<file path="src/rtl/csr_trap_if.sv">
// Decode/execute-side bus of the machine-mode CSR and trap unit.
// i_csr_en/i_mret qualify one instruction per cycle (no backpressure); o_redirect is a one-cycle pulse and o_redirect_pc is valid only while it is high.
interface csr_trap_if;
  logic        i_csr_en;
  logic [2:0]  i_csr_op;
  logic [11:0] i_csr_addr;
  logic [4:0]  i_rs1_idx;
  logic [31:0] i_rs1_data;
  logic        i_mret;
  logic [31:0] i_pc_next;
  logic [31:0] o_csr_rdata;
  logic        o_redirect;
  logic [31:0] o_redirect_pc;
  logic [1:0]  o_dbg_state;

  modport master (
    output i_csr_en, i_csr_op, i_csr_addr, i_rs1_idx, i_rs1_data, i_mret, i_pc_next,
    input  o_csr_rdata, o_redirect, o_redirect_pc, o_dbg_state
  );

  modport slave (
    input  i_csr_en, i_csr_op, i_csr_addr, i_rs1_idx, i_rs1_data, i_mret, i_pc_next,
    output o_csr_rdata, o_redirect, o_redirect_pc, o_dbg_state
  );
endinterface

</file>
<file path="src/rtl/csr_trap_unit.sv">
// Machine-mode CSR file plus interrupt entry / mret sequencer for the RV32I pipeline.
// Interrupt lines are synchronised; entry and return each issue a one-cycle redirect.
module csr_trap_unit #(
  parameter logic [31:0] MTVEC_RESET = 32'h0000_0100,
  parameter int unsigned SYNC_STAGES = 2
) (
  input logic        i_clk,
  input logic        i_rst,
  input logic        i_irq_ext,
  input logic        i_irq_timer,
  csr_trap_if.slave  bus
);

  typedef enum logic [1:0] {
    ST_IDLE = 2'd0,
    ST_TRAP = 2'd1,
    ST_RET  = 2'd2
  } state_t;

  state_t r_state;
  state_t w_state_next;

  logic                   r_mie_bit;
  logic                   r_mpie;
  logic                   r_mtie;
  logic                   r_meie;
  logic [31:0]            r_mtvec;
  logic [31:0]            r_mepc;
  logic [31:0]            r_mcause;
  logic [SYNC_STAGES-1:0] r_sync_ext;
  logic [SYNC_STAGES-1:0] r_sync_tim;

  logic        w_meip;
  logic        w_mtip;
  logic [31:0] w_mstatus;
  logic [31:0] w_mie_reg;
  logic [31:0] w_mip;
  logic [31:0] w_rdata;
  logic [31:0] w_src;
  logic [31:0] w_wdata;
  logic        w_wr_en;
  logic        w_idle;
  logic        w_do_mret;
  logic        w_do_csr;
  logic        w_take;
  logic [31:0] w_cause;
  logic [31:0] w_trap_base;
  logic [31:0] w_trap_target;
  logic        w_redirect;
  logic [31:0] w_redirect_pc;

  assign w_meip    = r_sync_ext[SYNC_STAGES-1];
  assign w_mtip    = r_sync_tim[SYNC_STAGES-1];
  assign w_mstatus = {24'b0, r_mpie, 3'b0, r_mie_bit, 3'b0};
  assign w_mie_reg = {20'b0, r_meie, 3'b0, r_mtie, 7'b0};
  assign w_mip     = {20'b0, w_meip, 3'b0, w_mtip, 7'b0};

  always_comb begin
    w_rdata = '0;
    case (bus.i_csr_addr)
      12'h300: w_rdata = w_mstatus;
      12'h304: w_rdata = w_mie_reg;
      12'h305: w_rdata = r_mtvec;
      12'h341: w_rdata = r_mepc;
      12'h342: w_rdata = r_mcause;
      12'h344: w_rdata = w_mip;
      default: w_rdata = '0;
    endcase
  end

  // op[2] selects the zero-extended rs1 field as the operand.
  assign w_src = bus.i_csr_op[2] ? {27'b0, bus.i_rs1_idx} : bus.i_rs1_data;

  always_comb begin
    w_wdata = w_rdata;
    w_wr_en = 1'b0;
    case (bus.i_csr_op[1:0])
      2'b01: begin
        w_wdata = w_src;
        w_wr_en = 1'b1;
      end
      2'b10: begin
        w_wdata = w_rdata | w_src;
        w_wr_en = (bus.i_rs1_idx != 5'd0);
      end
      2'b11: begin
        w_wdata = w_rdata & ~w_src;
        w_wr_en = (bus.i_rs1_idx != 5'd0);
      end
      default: ;
    endcase
  end

  assign w_idle    = (r_state == ST_IDLE);
  assign w_do_mret = w_idle & bus.i_mret;
  assign w_do_csr  = w_idle & ~bus.i_mret & bus.i_csr_en & w_wr_en;
  assign w_take    = w_idle & r_mie_bit & (|(w_mip & w_mie_reg)) & ~bus.i_csr_en & ~bus.i_mret;
  assign w_cause   = (w_meip & r_meie) ? 32'h8000_000B : 32'h8000_0007;

  // Vectored mode offsets by 4*code; the code is the low bits of the latched mcause.
  assign w_trap_base   = {r_mtvec[31:2], 2'b00};
  assign w_trap_target = (r_mtvec[1:0] == 2'b01) ? (w_trap_base + {r_mcause[29:0], 2'b00})
                                                 : w_trap_base;

  always_ff @(posedge i_clk or posedge i_rst) begin
    if (i_rst) begin
      r_sync_ext <= '0;
      r_sync_tim <= '0;
    end else begin
      r_sync_ext <= {r_sync_ext[SYNC_STAGES-2:0], i_irq_ext};
      r_sync_tim <= {r_sync_tim[SYNC_STAGES-2:0], i_irq_timer};
    end
  end

  always_ff @(posedge i_clk or posedge i_rst) begin
    if (i_rst) r_state <= ST_IDLE;
    else       r_state <= w_state_next;
  end

  always_comb begin
    w_state_next  = r_state;
    w_redirect    = 1'b0;
    w_redirect_pc = '0;
    case (r_state)
      ST_IDLE: begin
        if (bus.i_mret)  w_state_next = ST_RET;
        else if (w_take) w_state_next = ST_TRAP;
      end
      ST_TRAP: begin
        w_redirect    = 1'b1;
        w_redirect_pc = w_trap_target;
        w_state_next  = ST_IDLE;
      end
      ST_RET: begin
        w_redirect    = 1'b1;
        w_redirect_pc = r_mepc;
        w_state_next  = ST_IDLE;
      end
      default: w_state_next = ST_IDLE;
    endcase
  end

  always_ff @(posedge i_clk or posedge i_rst) begin
    if (i_rst) begin
      r_mie_bit <= 1'b0;
      r_mpie    <= 1'b0;
      r_mtie    <= 1'b0;
      r_meie    <= 1'b0;
      r_mtvec   <= MTVEC_RESET;
      r_mepc    <= '0;
      r_mcause  <= '0;
    end else if (w_do_mret) begin
      r_mie_bit <= r_mpie;
      r_mpie    <= 1'b1;
    end else if (w_do_csr) begin
      case (bus.i_csr_addr)
        12'h300: begin
          r_mie_bit <= w_wdata[3];
          r_mpie    <= w_wdata[7];
        end
        12'h304: begin
          r_mtie <= w_wdata[7];
          r_meie <= w_wdata[11];
        end
        12'h305: r_mtvec  <= w_wdata[1] ? (w_wdata & ~32'h3) : w_wdata;
        12'h341: r_mepc   <= w_wdata & ~32'h3;
        12'h342: r_mcause <= w_wdata;
        default: ;
      endcase
    end else if (w_take) begin
      r_mepc    <= bus.i_pc_next & ~32'h3;
      r_mcause  <= w_cause;
      r_mpie    <= r_mie_bit;
      r_mie_bit <= 1'b0;
    end
  end

  assign bus.o_csr_rdata   = w_rdata;
  assign bus.o_redirect    = w_redirect;
  assign bus.o_redirect_pc = w_redirect_pc;
  assign bus.o_dbg_state   = r_state;

endmodule

</file>
<file path="src/flat_wrapper.sv">
// flat-port wrapper written by rule: the top's interface ports become plain ports
module csr_trap_unit_flat 
#(
  parameter logic [31:0] MTVEC_RESET = 32'h0000_0100,
  parameter int unsigned SYNC_STAGES = 2
)
  (i_clk, i_rst, i_irq_ext, i_irq_timer, bus_i_csr_en, bus_i_csr_op, bus_i_csr_addr, bus_i_rs1_idx, bus_i_rs1_data, bus_i_mret, bus_i_pc_next, bus_o_csr_rdata, bus_o_redirect, bus_o_redirect_pc, bus_o_dbg_state);
  csr_trap_if bus_i ();
  input logic i_clk;
  input logic i_rst;
  input logic i_irq_ext;
  input logic i_irq_timer;
  input wire logic [$bits(bus_i.i_csr_en)-1:0] bus_i_csr_en;
  input wire logic [$bits(bus_i.i_csr_op)-1:0] bus_i_csr_op;
  input wire logic [$bits(bus_i.i_csr_addr)-1:0] bus_i_csr_addr;
  input wire logic [$bits(bus_i.i_rs1_idx)-1:0] bus_i_rs1_idx;
  input wire logic [$bits(bus_i.i_rs1_data)-1:0] bus_i_rs1_data;
  input wire logic [$bits(bus_i.i_mret)-1:0] bus_i_mret;
  input wire logic [$bits(bus_i.i_pc_next)-1:0] bus_i_pc_next;
  output wire logic [$bits(bus_i.o_csr_rdata)-1:0] bus_o_csr_rdata;
  output wire logic [$bits(bus_i.o_redirect)-1:0] bus_o_redirect;
  output wire logic [$bits(bus_i.o_redirect_pc)-1:0] bus_o_redirect_pc;
  output wire logic [$bits(bus_i.o_dbg_state)-1:0] bus_o_dbg_state;
  assign bus_i.i_csr_en = bus_i_csr_en;
  assign bus_i.i_csr_op = bus_i_csr_op;
  assign bus_i.i_csr_addr = bus_i_csr_addr;
  assign bus_i.i_rs1_idx = bus_i_rs1_idx;
  assign bus_i.i_rs1_data = bus_i_rs1_data;
  assign bus_i.i_mret = bus_i_mret;
  assign bus_i.i_pc_next = bus_i_pc_next;
  assign bus_o_csr_rdata = bus_i.o_csr_rdata;
  assign bus_o_redirect = bus_i.o_redirect;
  assign bus_o_redirect_pc = bus_i.o_redirect_pc;
  assign bus_o_dbg_state = bus_i.o_dbg_state;
  csr_trap_unit #(.MTVEC_RESET(MTVEC_RESET), .SYNC_STAGES(SYNC_STAGES)) u_core (.i_clk(i_clk), .i_rst(i_rst), .i_irq_ext(i_irq_ext), .i_irq_timer(i_irq_timer), .bus(bus_i));
endmodule
</file>
<file path="config.mk">
export PLATFORM = asap7
export DESIGN_NAME = csr_trap_unit_flat
export DESIGN_NICKNAME = d
export VERILOG_FILES = /design/src/rtl/csr_trap_if.sv /design/src/rtl/csr_trap_unit.sv /design/src/flat_wrapper.sv
export SDC_FILE = /design/constraint.sdc
export NUM_CORES = 1
export LEC_CHECK = 0
export BUFFER_PORTS_ARGS = -buffer_cell BUFx2_ASAP7_75t_R
export CORE_AREA = 1 1 18.4 31.5
export CORNER = BC
export DETAILED_ROUTE_END_ITERATION = 7
export DIE_AREA = 0 0 19.4 32.5
export SYNTH_ARGS = -nofsm -noshare
export SYNTH_HDL_FRONTEND = slang
export SYNTH_SLANG_ARGS = --single-unit
</file>
<file path="constraint.sdc">
# times in ps, capacitances in fF
create_clock -name i_clk -period 316 [get_ports i_clk]
set_input_delay 63.2 -clock i_clk [delete_from_list [all_inputs] [get_ports i_clk]]
set_output_delay 63.2 -clock i_clk [all_outputs]
set_load 5 [all_outputs]
</file>
==> results of run 1 <==
[kinds of logic after synthesis]
family / share of synthesized area [%]
simple gates: 26.6
xor+xnor: 6.08
other cells: 0.0562
flops: 25.1
fa+ha+maj: 1.82
buf+inv: 10.3
compound gates: 30.0
[what timing repair did]
action / in CTS / in global routing
gates cloned: 0 / 2
pin swaps: 34 / 48
gates resized for setup: 45 / 54
setup endpoints to repair: 44 / 44
endpoints found under the hold margin: 0 / 0
setup buffers: 9 / 8
[path summary, 6_finish.rpt]
path                                           startpoint                     to  slack [ps]  depth (start not counted)
worst max-delay path                    u_core.r_mtvec[2]  bus_o_redirect_pc[26]         -92                         11
max in group asynchronous                           i_rst      u_core.r_mepc[28]         221                          3
worst min register to register       u_core.r_sync_tim[0]   u_core.r_sync_tim[1]          31                          1
min in group asynchronous                           i_rst    u_core.r_mcause[12]          25                          2
worst min-delay path                            i_irq_ext   u_core.r_sync_ext[0]          14                          1
worst max register to register  u_core.bus.o_dbg_state[1]      u_core.r_mepc[18]          35                         10
[flip-flops by register name, indices dropped and copies added, names as in the netlist]
register                flops
u_core.r_sync_ext           2
u_core.bus.o_dbg_state      2
u_core.r_mtie               1
u_core.r_mcause            32
u_core.r_mpie               1
u_core.r_meie               1
u_core.r_mie_bit            1
u_core.r_sync_tim           2
u_core.r_mtvec             31
u_core.r_mepc              30
[Yosys cell counts, drive strengths merged (9+ instances only)]
| library cell | n | share of area, % |
|---|---|---|
| INV | 141 | 4.0 |
| BUF | 133 | 6.4 |
| OR3 | 114 | 6.4 |
| DFFASRHQN | 103 | 25 |
| AO21 | 93 | 5.2 |
| NAND2 | 92 | 5.2 |
| AND2 | 75 | 4.2 |
| OA21 | 74 | 4.9 |
| AO32 | 45 | 3.4 |
| NOR2 | 44 | 2.5 |
| OA211 | 39 | 2.9 |
| AND3 | 36 | 2.0 |
| OR2 | 34 | 1.9 |
| AOI21 | 32 | 2.4 |
| XNOR2 | 32 | 3.3 |
| OAI21 | 30 | 2.2 |
| OR4 | 28 | 1.8 |
| XOR2 | 27 | 2.8 |
| AND4 | 20 | 1.3 |
| MAJ | 20 | 1.7 |
| OA222 | 13 | 1.5 |
| AO211 | 12 | 1.8 |
| AO221 | 12 | 1.1 |
| OAI22 | 10 | 0.94 |
| AOI22 | 9 | 0.84 |
| OA22 | 9 | 0.84 |
[per-stage QoR]
| stage | utilization [%] | cell area [um^2] | setup WS (ps) | power, mW |
|---|---|---|---|---|
| 5_1_grt | 37.0 | 194 | -98.2 | 1.73 |
| 3_3_place_gp | 35.7 | 187 | -44.0 | 1.28 |
| 4_1_cts | 36.6 | 192 | -93.7 | 1.68 |
| 6_report | 37.0 | 194 | -91.7 | 1.68 |
| 2_1_floorplan | - | 160 | -26.2 | 1.08 |
| 3_5_place_dp | 35.7 | 187 | -46.1 | 1.28 |
[layer usage]
metal / part of all wire (%) / wire length (um)
M2: 32 / 1700
M3: 56 / 2940
M4: 8.5 / 448
M5: 3.8 / 202
M6: 0 / 0
M7: 0 / 0
[layout make-up]
type | instances | area [um^2]
Fill cell | 2695 | 330
Multi-Input combinational cell | 933 | 101
Sequential cell | 103 | 39.0
Timing Repair Buffer | 371 | 33.9
Tap cell | 224 | 6.53
Inverter | 141 | 6.31
Tie cell | 105 | 4.59
Clock buffer | 11 | 1.98
Clock inverter | 5 | 0.991
[power by group through the flow]
stage / Sequential [mW] / Combinational, mW / Clock (mW)
3_5_place_dp: 0.546 / 0.736 / 0
2_1_floorplan: 0.527 / 0.557 / 0
5_1_grt: 0.538 / 0.794 / 0.398
3_3_place_gp: 0.546 / 0.733 / 0
4_1_cts: 0.536 / 0.760 / 0.385
6_report: 0.534 / 0.767 / 0.382
==> results.cfg, run 1 <==
[route]
drc_errors = 0
antenna_left = 0
wire_per_inst_um = 2.80
drt_iter0_drc = 468
viasPerCell = 7.63
wl_mm = 5.30
num_vias = 14400
firstDrtPassIters = 4

[cts]
cts_buffers = 9
clock_path_buffers = 2
root_buffer = BUFx8
hold_buffers = 0
clk_pin_slew_ps = 18
clkLatencyLatePin_ps = 46
cts_sinks = 103
htreeDepth = 3
cts_tree = built

[setup_path]
worst_ep_required_time_ps = 253
cp_common_cell = OA211x2
criticalPathCategory = reg2out
crit_fanout = 3
end_kind = output port
critical-path-slowest-cell = DFFASRHQNx1
max_stage_delay_ps = 51
cp_num_buf_inv = 1
critPathArrivalTime_ps = 345
worstSetupStartpointType = register
path_delay_family = compound AO/OA/AOI/OAI gates
cp_cell_sequence = NOR2x2, FAx1, MAJx2, OA211x2, OR4x1, AO21x2, OA211x2, XNOR2x2, OR3x1, AO32x2, BUFx6f

[timing]
tightest_slew_ps = 111
fmax_ghz = 2.45
whs_ps = 13.9
min_period_over_period_pct = 129
hold_viol_final = 0
finalClockSkew_ps = 4.36
rsz0062_at_grt = true
finalSetupViolCount = 27
finalWorstSetupSlack_ps = -91.7
setup_tns_ps = -1667
relSlewSlack_pct = 65.4
slew_violations = 0
period_minus_slack_ps = 408

[pwr]
clkPwrFrac_pct = 22.7
combPwrFrac_pct = 45.6
power_density_nw_per_um2 = 8670
peakVddDrop_v = 0.00250
p_int_mw = 1.03
leakagePower_nw = 142
switchingPower_mw = 0.651
seqPwrFrac_pct = 31.7
switching_share_pct = 38.7

[layout]
syn_to_final_growth_pct = 24.7
diodes = 0
final_common_cell = BUFx3
final_nets = 1755
fin_cells = 1893
drive_gt1_share_pct = 45.0
final_cell_mix = BUFx3, INVx1, OR3x1, BUFx2

[yosys]
synthArstFlopShare_pct = 100
yosys_register_bits = 103
syn_area_um2 = 156
synth_sequential_area_ratio_pct = 25.1
ys_warn_count = 1
yosys_most_used_dff = DFFASRHQNx1
synth_cells = 1312
synth_cell_types = 42
syn_avg_cell_area_um2 = 0.119

[die]
die-height_um = 32.5
die_x_um = 19.4
fp-row-count = 112
core-area_um2 = 524
ioPinCount = 157
start_util_pct = 29.7
die_area_um2 = 631

[place]
numPortBuffers = 152
dp.cells = 1860
dp_hpwl_mm = 4.21
place.gp.congestion = 0.644

[global_routing]
use_m3_pct = 23.3
grt_pass1_vias = 13000
use_m4_pct = 1.98
grt_usage_pct = 9.88
grtUsagem2_pct = 19.2
grt_max_degree = 38
grt_pass1_wl_mm = 7.66
busiest_layer = M3
overflow = 0

[outcome]
violations = setup timing
status = finished with violations

[worst_hold_path]
hp-class = in2reg

[flow_run]
cap_violations = 0
Power figures use the tool's default switching activity.
==> inputs of run 2 (changes only) <==
--- a/config.mk
+++ b/config.mk
@@ -5,11 +5,12 @@
 export SDC_FILE = /design/constraint.sdc
 export NUM_CORES = 1
 export LEC_CHECK = 0
+export ABC_AREA = 1
 export BUFFER_PORTS_ARGS = -buffer_cell BUFx2_ASAP7_75t_R
-export CORE_AREA = 1 1 18.4 31.5
+export CORE_AREA = 1 1 18.6 31.9
 export CORNER = BC
 export DETAILED_ROUTE_END_ITERATION = 7
-export DIE_AREA = 0 0 19.4 32.5
+export DIE_AREA = 0 0 19.6 32.9
 export SYNTH_ARGS = -nofsm -noshare
 export SYNTH_HDL_FRONTEND = slang
 export SYNTH_SLANG_ARGS = --single-unit
==> results.cfg, run 2 <==
[yosys]
syn_area_um2 = 160
synthArstFlopShare_pct = 100
ys_top_cells_by_count = INVx1, NAND2x1, NOR2x1
yosys_most_used_dff = DFFASRHQNx1
ys_warn_count = 1
synth_sequential_area_ratio_pct = 24.4
synth.top_cell.area_share_pct = 24.4
syn_avg_cell_area_um2 = 0.115
yosys_register_bits = 103
synth_area_leader_cell = DFFASRHQNx1
synth.most_common_cell = INVx1
synth_cells = 1387
synth_cell_types = 41
synth.area.top_cells = DFFASRHQNx1, OAI21x1, NAND2x1

[timing]
finalSetupViolCount = 27
slew_violations = 0
hold_viol_final = 0
setup_tns_ps = -630
period_minus_slack_ps = 355
relSlewSlack_pct = 60.4
finalClockSkew_ps = 3.76
min_period_over_period_pct = 112
finalWorstSetupSlack_ps = -38.7
whs_ps = 14.1
tightest_slew_ps = 127
rsz0062_at_grt = true
fmax_ghz = 2.82

[global_routing]
overflow = 0
grt_usage_pct = 8.93
grt_max_degree = 36
grt_pass1_vias = 12500
grt_pass1_wl_mm = 6.98

[cts]
cts_buffers = 9
clkLatencyLatePin_ps = 46
clock_path_buffers = 2
clk_pin_slew_ps = 18
hold_buffers = 0
root_buffer = BUFx8
cts_sinks = 103
cts_tree = built
htreeDepth = 3

[setup_path]
critPathArrivalTime_ps = 291
worst_ep_required_time_ps = 253
crit_fanout = 3
worstSetupStartpointType = register
criticalPathCategory = reg2out
end_kind = output port

[die]
ioPinCount = 157
fp-row-count = 114
die_area_um2 = 645
core-area_um2 = 540
start_util_pct = 29.6
die-height_um = 32.9
die_x_um = 19.6

[place]
place.gp.congestion = 0.599
place_worst_setup_slack_ps = -2.08
dp.cells = 1892
dp_hpwl_mm = 3.83
numPortBuffers = 152

[pwr]
leakagePower_nw = 121
power_density_nw_per_um2 = 10400
peakVddDrop_v = 0.00328

[layout]
top_register = u_core.r_mcause
diodes = 0
final_nets = 1814
fillers = 2698
syn_to_final_growth_pct = 21.3
final_common_cell = INVx1
final_cell_mix = INVx1, NAND2x1, NOR2x1, OAI21x1, BUFx3
fin_cells = 1956
top_regs = u_core.r_mcause: 32 flops, u_core.r_mtvec: 31 flops, u_core.r_mepc: 30 flops
largest_reg_flops = 32
drive_gt1_share_pct = 28.6

[worst_hold_path]
hp-class = in2reg

[route]
wl_mm = 4.77
antenna_left = 0
drc_errors = 0
wire_per_inst_um = 2.44
viasPerCell = 6.77
firstDrtPassIters = 4
drt_iter0_drc = 192
num_vias = 13200

[flow_run]
cap_violations = 0

[outcome]
status = finished with violations
violations = setup timing
## run 2: cell count changes after synthesis, moves of 91 or more
cell	delta
NAND2x1	+91
NOR2x1	+126
OR3x1	-112
AOI21x1	+91
OAI21x1	+135
INVx1	+92
## run 2: final timing paths
| kind | endpoint | start | depth (start not counted) | slack (ps) |
|---|---|---|---|---|
| max | bus_o_redirect_pc[18] | u_core.r_mcause[0] | 13 | -39 |
| max reg2reg | u_core.r_mcause[11] | u_core.bus.o_dbg_state[0] | 6 | 44 |
| min reg2reg | u_core.r_sync_ext[1] | u_core.r_sync_ext[0] | 1 | 29 |
| min in group asynchronous | u_core.r_mcause[9] | i_rst | 2 | 40 |
| max in group asynchronous | u_core.r_mepc[9] | i_rst | 3 | 210 |
| min | u_core.r_sync_tim[0] | i_irq_timer | 1 | 14 |
## run 2: per-stage QoR
step           total power, mW  util [%]  cell area [um^2]
2_1_floorplan             1.40         -               164
3_3_place_gp              1.58      34.2               185
3_5_place_dp              1.58      34.2               185
4_1_cts                   2.01      35.6               192
5_1_grt                   2.09      35.9               194
6_report                  2.03      35.9               194
## run 2: timing repair
action	in CTS	in global routing
pin swaps	51	42
setup buffers	38	10
gates resized for setup	42	19
cloned	0	0
endpoints found under the setup margin	26	28
## run 2: power breakdown
| part | switching [mW] | internal (mW) |
|---|---|---|
| sequential | 0.0612 | 0.514 |
| clock | 0.221 | 0.152 |
| combinational | 0.646 | 0.430 |
## run 2: worst max-delay path, cell delays in order (launching register included)
cell and delay [ps]:
DFFASRHQNx1 46, NOR2x1 18, FAx1 17, INVx1 14, NAND2x1 10, AOI21x1 18, NAND2x2 12, NAND2x2 17
NAND2x1 10, NAND2x1 10, XNOR2x2 26, OAI21x1 10, OAI21x1 13, BUFx3 22
## run 2: cell families after synthesis
group	Yosys count	synth area share, %
AO/OA/AOI/OAI	457	33.4
XOR/XNOR	49	4.92
adder cells (fa/ha/maj)	8	0.702
buffers and inverters	307	10.2
flip-flops	103	24.4
other	2	0.0547
AND/OR/NAND/NOR	461	26.3
## run 2: routing by layer
layer  wire length, um  GRT usage [%]  share of wire [%]
M4                 412           2.04                8.6
M5                 137           2.33                2.9
M7                   0              0                  0
M3                2640           20.9                 55
M6                   0              0                  0
M2                1580           17.6                 33
## run 2: final cells by class
class	count	area [um^2]	share of cell area (%)
clock inverter	7	1.43	0.737
timing repair buffer	291	24.5	12.6
tap	228	6.65	3.43
tie	105	4.59	2.37
inverter	238	10.7	5.50
sequential	103	39.0	20.1
clock buffer	9	1.57	0.812
multi-input combinational	975	105	54.4
==> inputs of run 3 (changes only) <==
--- a/config.mk
+++ b/config.mk
@@ -11,6 +11,7 @@
 export CORNER = BC
 export DETAILED_ROUTE_END_ITERATION = 7
 export DIE_AREA = 0 0 19.6 32.9
+export RECOVER_POWER = 100
 export SYNTH_ARGS = -nofsm -noshare
 export SYNTH_HDL_FRONTEND = slang
 export SYNTH_SLANG_ARGS = --single-unit
==> results.cfg, run 3 (synthesized netlist as in run 2, its figures left out) <==
[outcome]
status = finished with violations
violations = setup timing

[timing]
whs_ps = 14.6
finalClockSkew_ps = 3.78
finalSetupViolCount = 29
rsz0062_at_grt = true
tightest_slew_ps = 193
slew_violations = 0
period_minus_slack_ps = 355
min_period_over_period_pct = 112
relSlewSlack_pct = 39.6
fmax_ghz = 2.82
hold_viol_final = 0
finalWorstSetupSlack_ps = -38.8

[pwr]
peakVddDrop_v = 0.00323
switchingPower_mw = 0.927
combPwrFrac_pct = 53.1
seqPwrFrac_pct = 28.5
p_int_mw = 1.09
clkPwrFrac_pct = 18.4
leakagePower_nw = 119
power_density_nw_per_um2 = 10500
power_mw = 2.02
switching_share_pct = 45.8

[layout]
top_register = u_core.r_mcause
diodes = 0
final_nets = 1814
fillers = 2714
fin_cells = 1956
drive_gt1_share_pct = 28.1
stdcell_area_um2 = 193
top_regs = u_core.r_mcause: 32 flops, u_core.r_mtvec: 31 flops, u_core.r_mepc: 30 flops
regArea_um2 = 39.0
largest_reg_flops = 32
final_common_cell = INVx1
syn_to_final_growth_pct = 20.8
multiInputGateArea_um2 = 105
final_cell_mix = INVx1, NAND2x1, NOR2x1, OAI21x1, BUFx2

[setup_path]
r2r_cells = 8
reg2reg_slack_ps = 7
critPathArrivalTime_ps = 292
timing.rr.start = u_core.bus.o_dbg_state[1]
crit_fanout = 3
criticalPathCategory = reg2out
worst_ep_required_time_ps = 253
timing.rr.end = u_core.r_mepc[25]
end_kind = output port
worstSetupStartpointType = register

[worst_hold_path]
min_path_cells = 1
hp-class = in2reg
min_from = i_irq_timer
min_to = u_core.r_sync_tim[0]

[global_routing]
grt_pass1_vias = 12500
grt_usage_pct = 8.93
grt_pass1_wl_mm = 6.98
overflow = 0
grt_max_degree = 36

[cts]
clock_path_buffers = 2
cts_tree = built
htreeDepth = 3
cts_buffers = 9
clk_pin_slew_ps = 18
clkLatencyLatePin_ps = 46
cts_sinks = 103
root_buffer = BUFx8
hold_buffers = 0

[route]
num_vias = 13200
wl_mm = 4.77
drt_iter0_drc = 202
wire_per_inst_um = 2.44
viasPerCell = 6.72
antenna_left = 0
drc_errors = 0
firstDrtPassIters = 4

[die]
die-height_um = 32.9
ioPinCount = 157
fp-row-count = 114
die_area_um2 = 645
start_util_pct = 29.6
core-area_um2 = 540
die_x_um = 19.6

[place]
place.gp.congestion = 0.599
placed_area_um2 = 185
dp.cells = 1892
dp_hpwl_mm = 3.83
numPortBuffers = 152

[flow_run]
cap_violations = 0
==> run 3: worst max path at each step <==
| stage | start | endpoint | slack (ps) | cells past startpoint |
|---|---|---|---|---|
| 3_3_place_gp | u_core.r_mtvec[2] | bus_o_redirect_pc[18] | -4 | 13 |
| 4_1_cts | u_core.r_mtvec[2] | bus_o_redirect_pc[26] | -40 | 13 |
| 2_1_floorplan | u_core.r_mtvec[3] | bus_o_redirect_pc[18] | 8 | 12 |
| 6_report | u_core.r_mcause[0] | bus_o_redirect_pc[18] | -39 | 13 |
| 3_5_place_dp | u_core.r_mtvec[2] | bus_o_redirect_pc[18] | -2 | 13 |
| 5_1_grt | u_core.r_mcause[0] | bus_o_redirect_pc[18] | -48 | 13 |
==> run 3: power by group through the flow <==
stage          logic (mW)  registers (mW)  clock network (mW)
3_3_place_gp        0.987           0.590                   0
2_1_floorplan       0.822           0.583                   0
5_1_grt              1.12           0.580               0.388
3_5_place_dp        0.993           0.591                   0
6_report             1.07           0.576               0.372
4_1_cts              1.06           0.576               0.372
==> run 3: critical path, cell delays in order, from the launching register on <==
cell and delay (ps):
DFFASRHQNx1 46, NOR2x1 18, FAx1 17, INVx1 14, NAND2x1 10, AOI21x1 18, NAND2x2 12, NAND2x2 17
NAND2x1 10, NAND2x1 10, XNOR2x2 26, OAI21x1 10, OAI21x1 13, BUFx3 22
==> run 3: metal layers <==
layer  GRT usage [%]  wire length (um)  part of all wire [%]
M7                 0                 0                     0
M6                 0                 0                     0
M5              2.33               136                   2.9
M4              2.04               408                   8.6
M3              20.9              2640                    55
M2              17.6              1580                    33
==> run 3: what timing repair did <==
action	4_1_cts	5_1_grt
pin swaps	51	42
setup buffers	38	10
endpoints found under the setup margin	26	28
cloned	0	0
gates resized for setup	42	19
endpoints found under the hold margin	0	0
==> run 3: final cells by class <==
class                      instances  share of cell area, %
inverter                         238                   5.50
multi-input combinational        975                   54.5
timing repair buffer             291                   12.4
clock buffer                       9                  0.816
tap                              228                   3.44
tie                              105                   2.38
sequential                       103                   20.2
clock inverter                     7                  0.740
==> run 3: metrics by stage <==
| stage | setup TNS, ps | setup WS, ps | util (%) |
|---|---|---|---|
| 6_report | -617 | -38.8 | 35.7 |
| 5_1_grt | -955 | -48.2 | 35.7 |
| 4_1_cts | -719 | -39.8 | 35.6 |
| 3_5_place_dp | -2.08 | -2.08 | 34.2 |
| 3_3_place_gp | -5.27 | -3.91 | 34.2 |
| 2_1_floorplan | 0 | 8.01 | - |
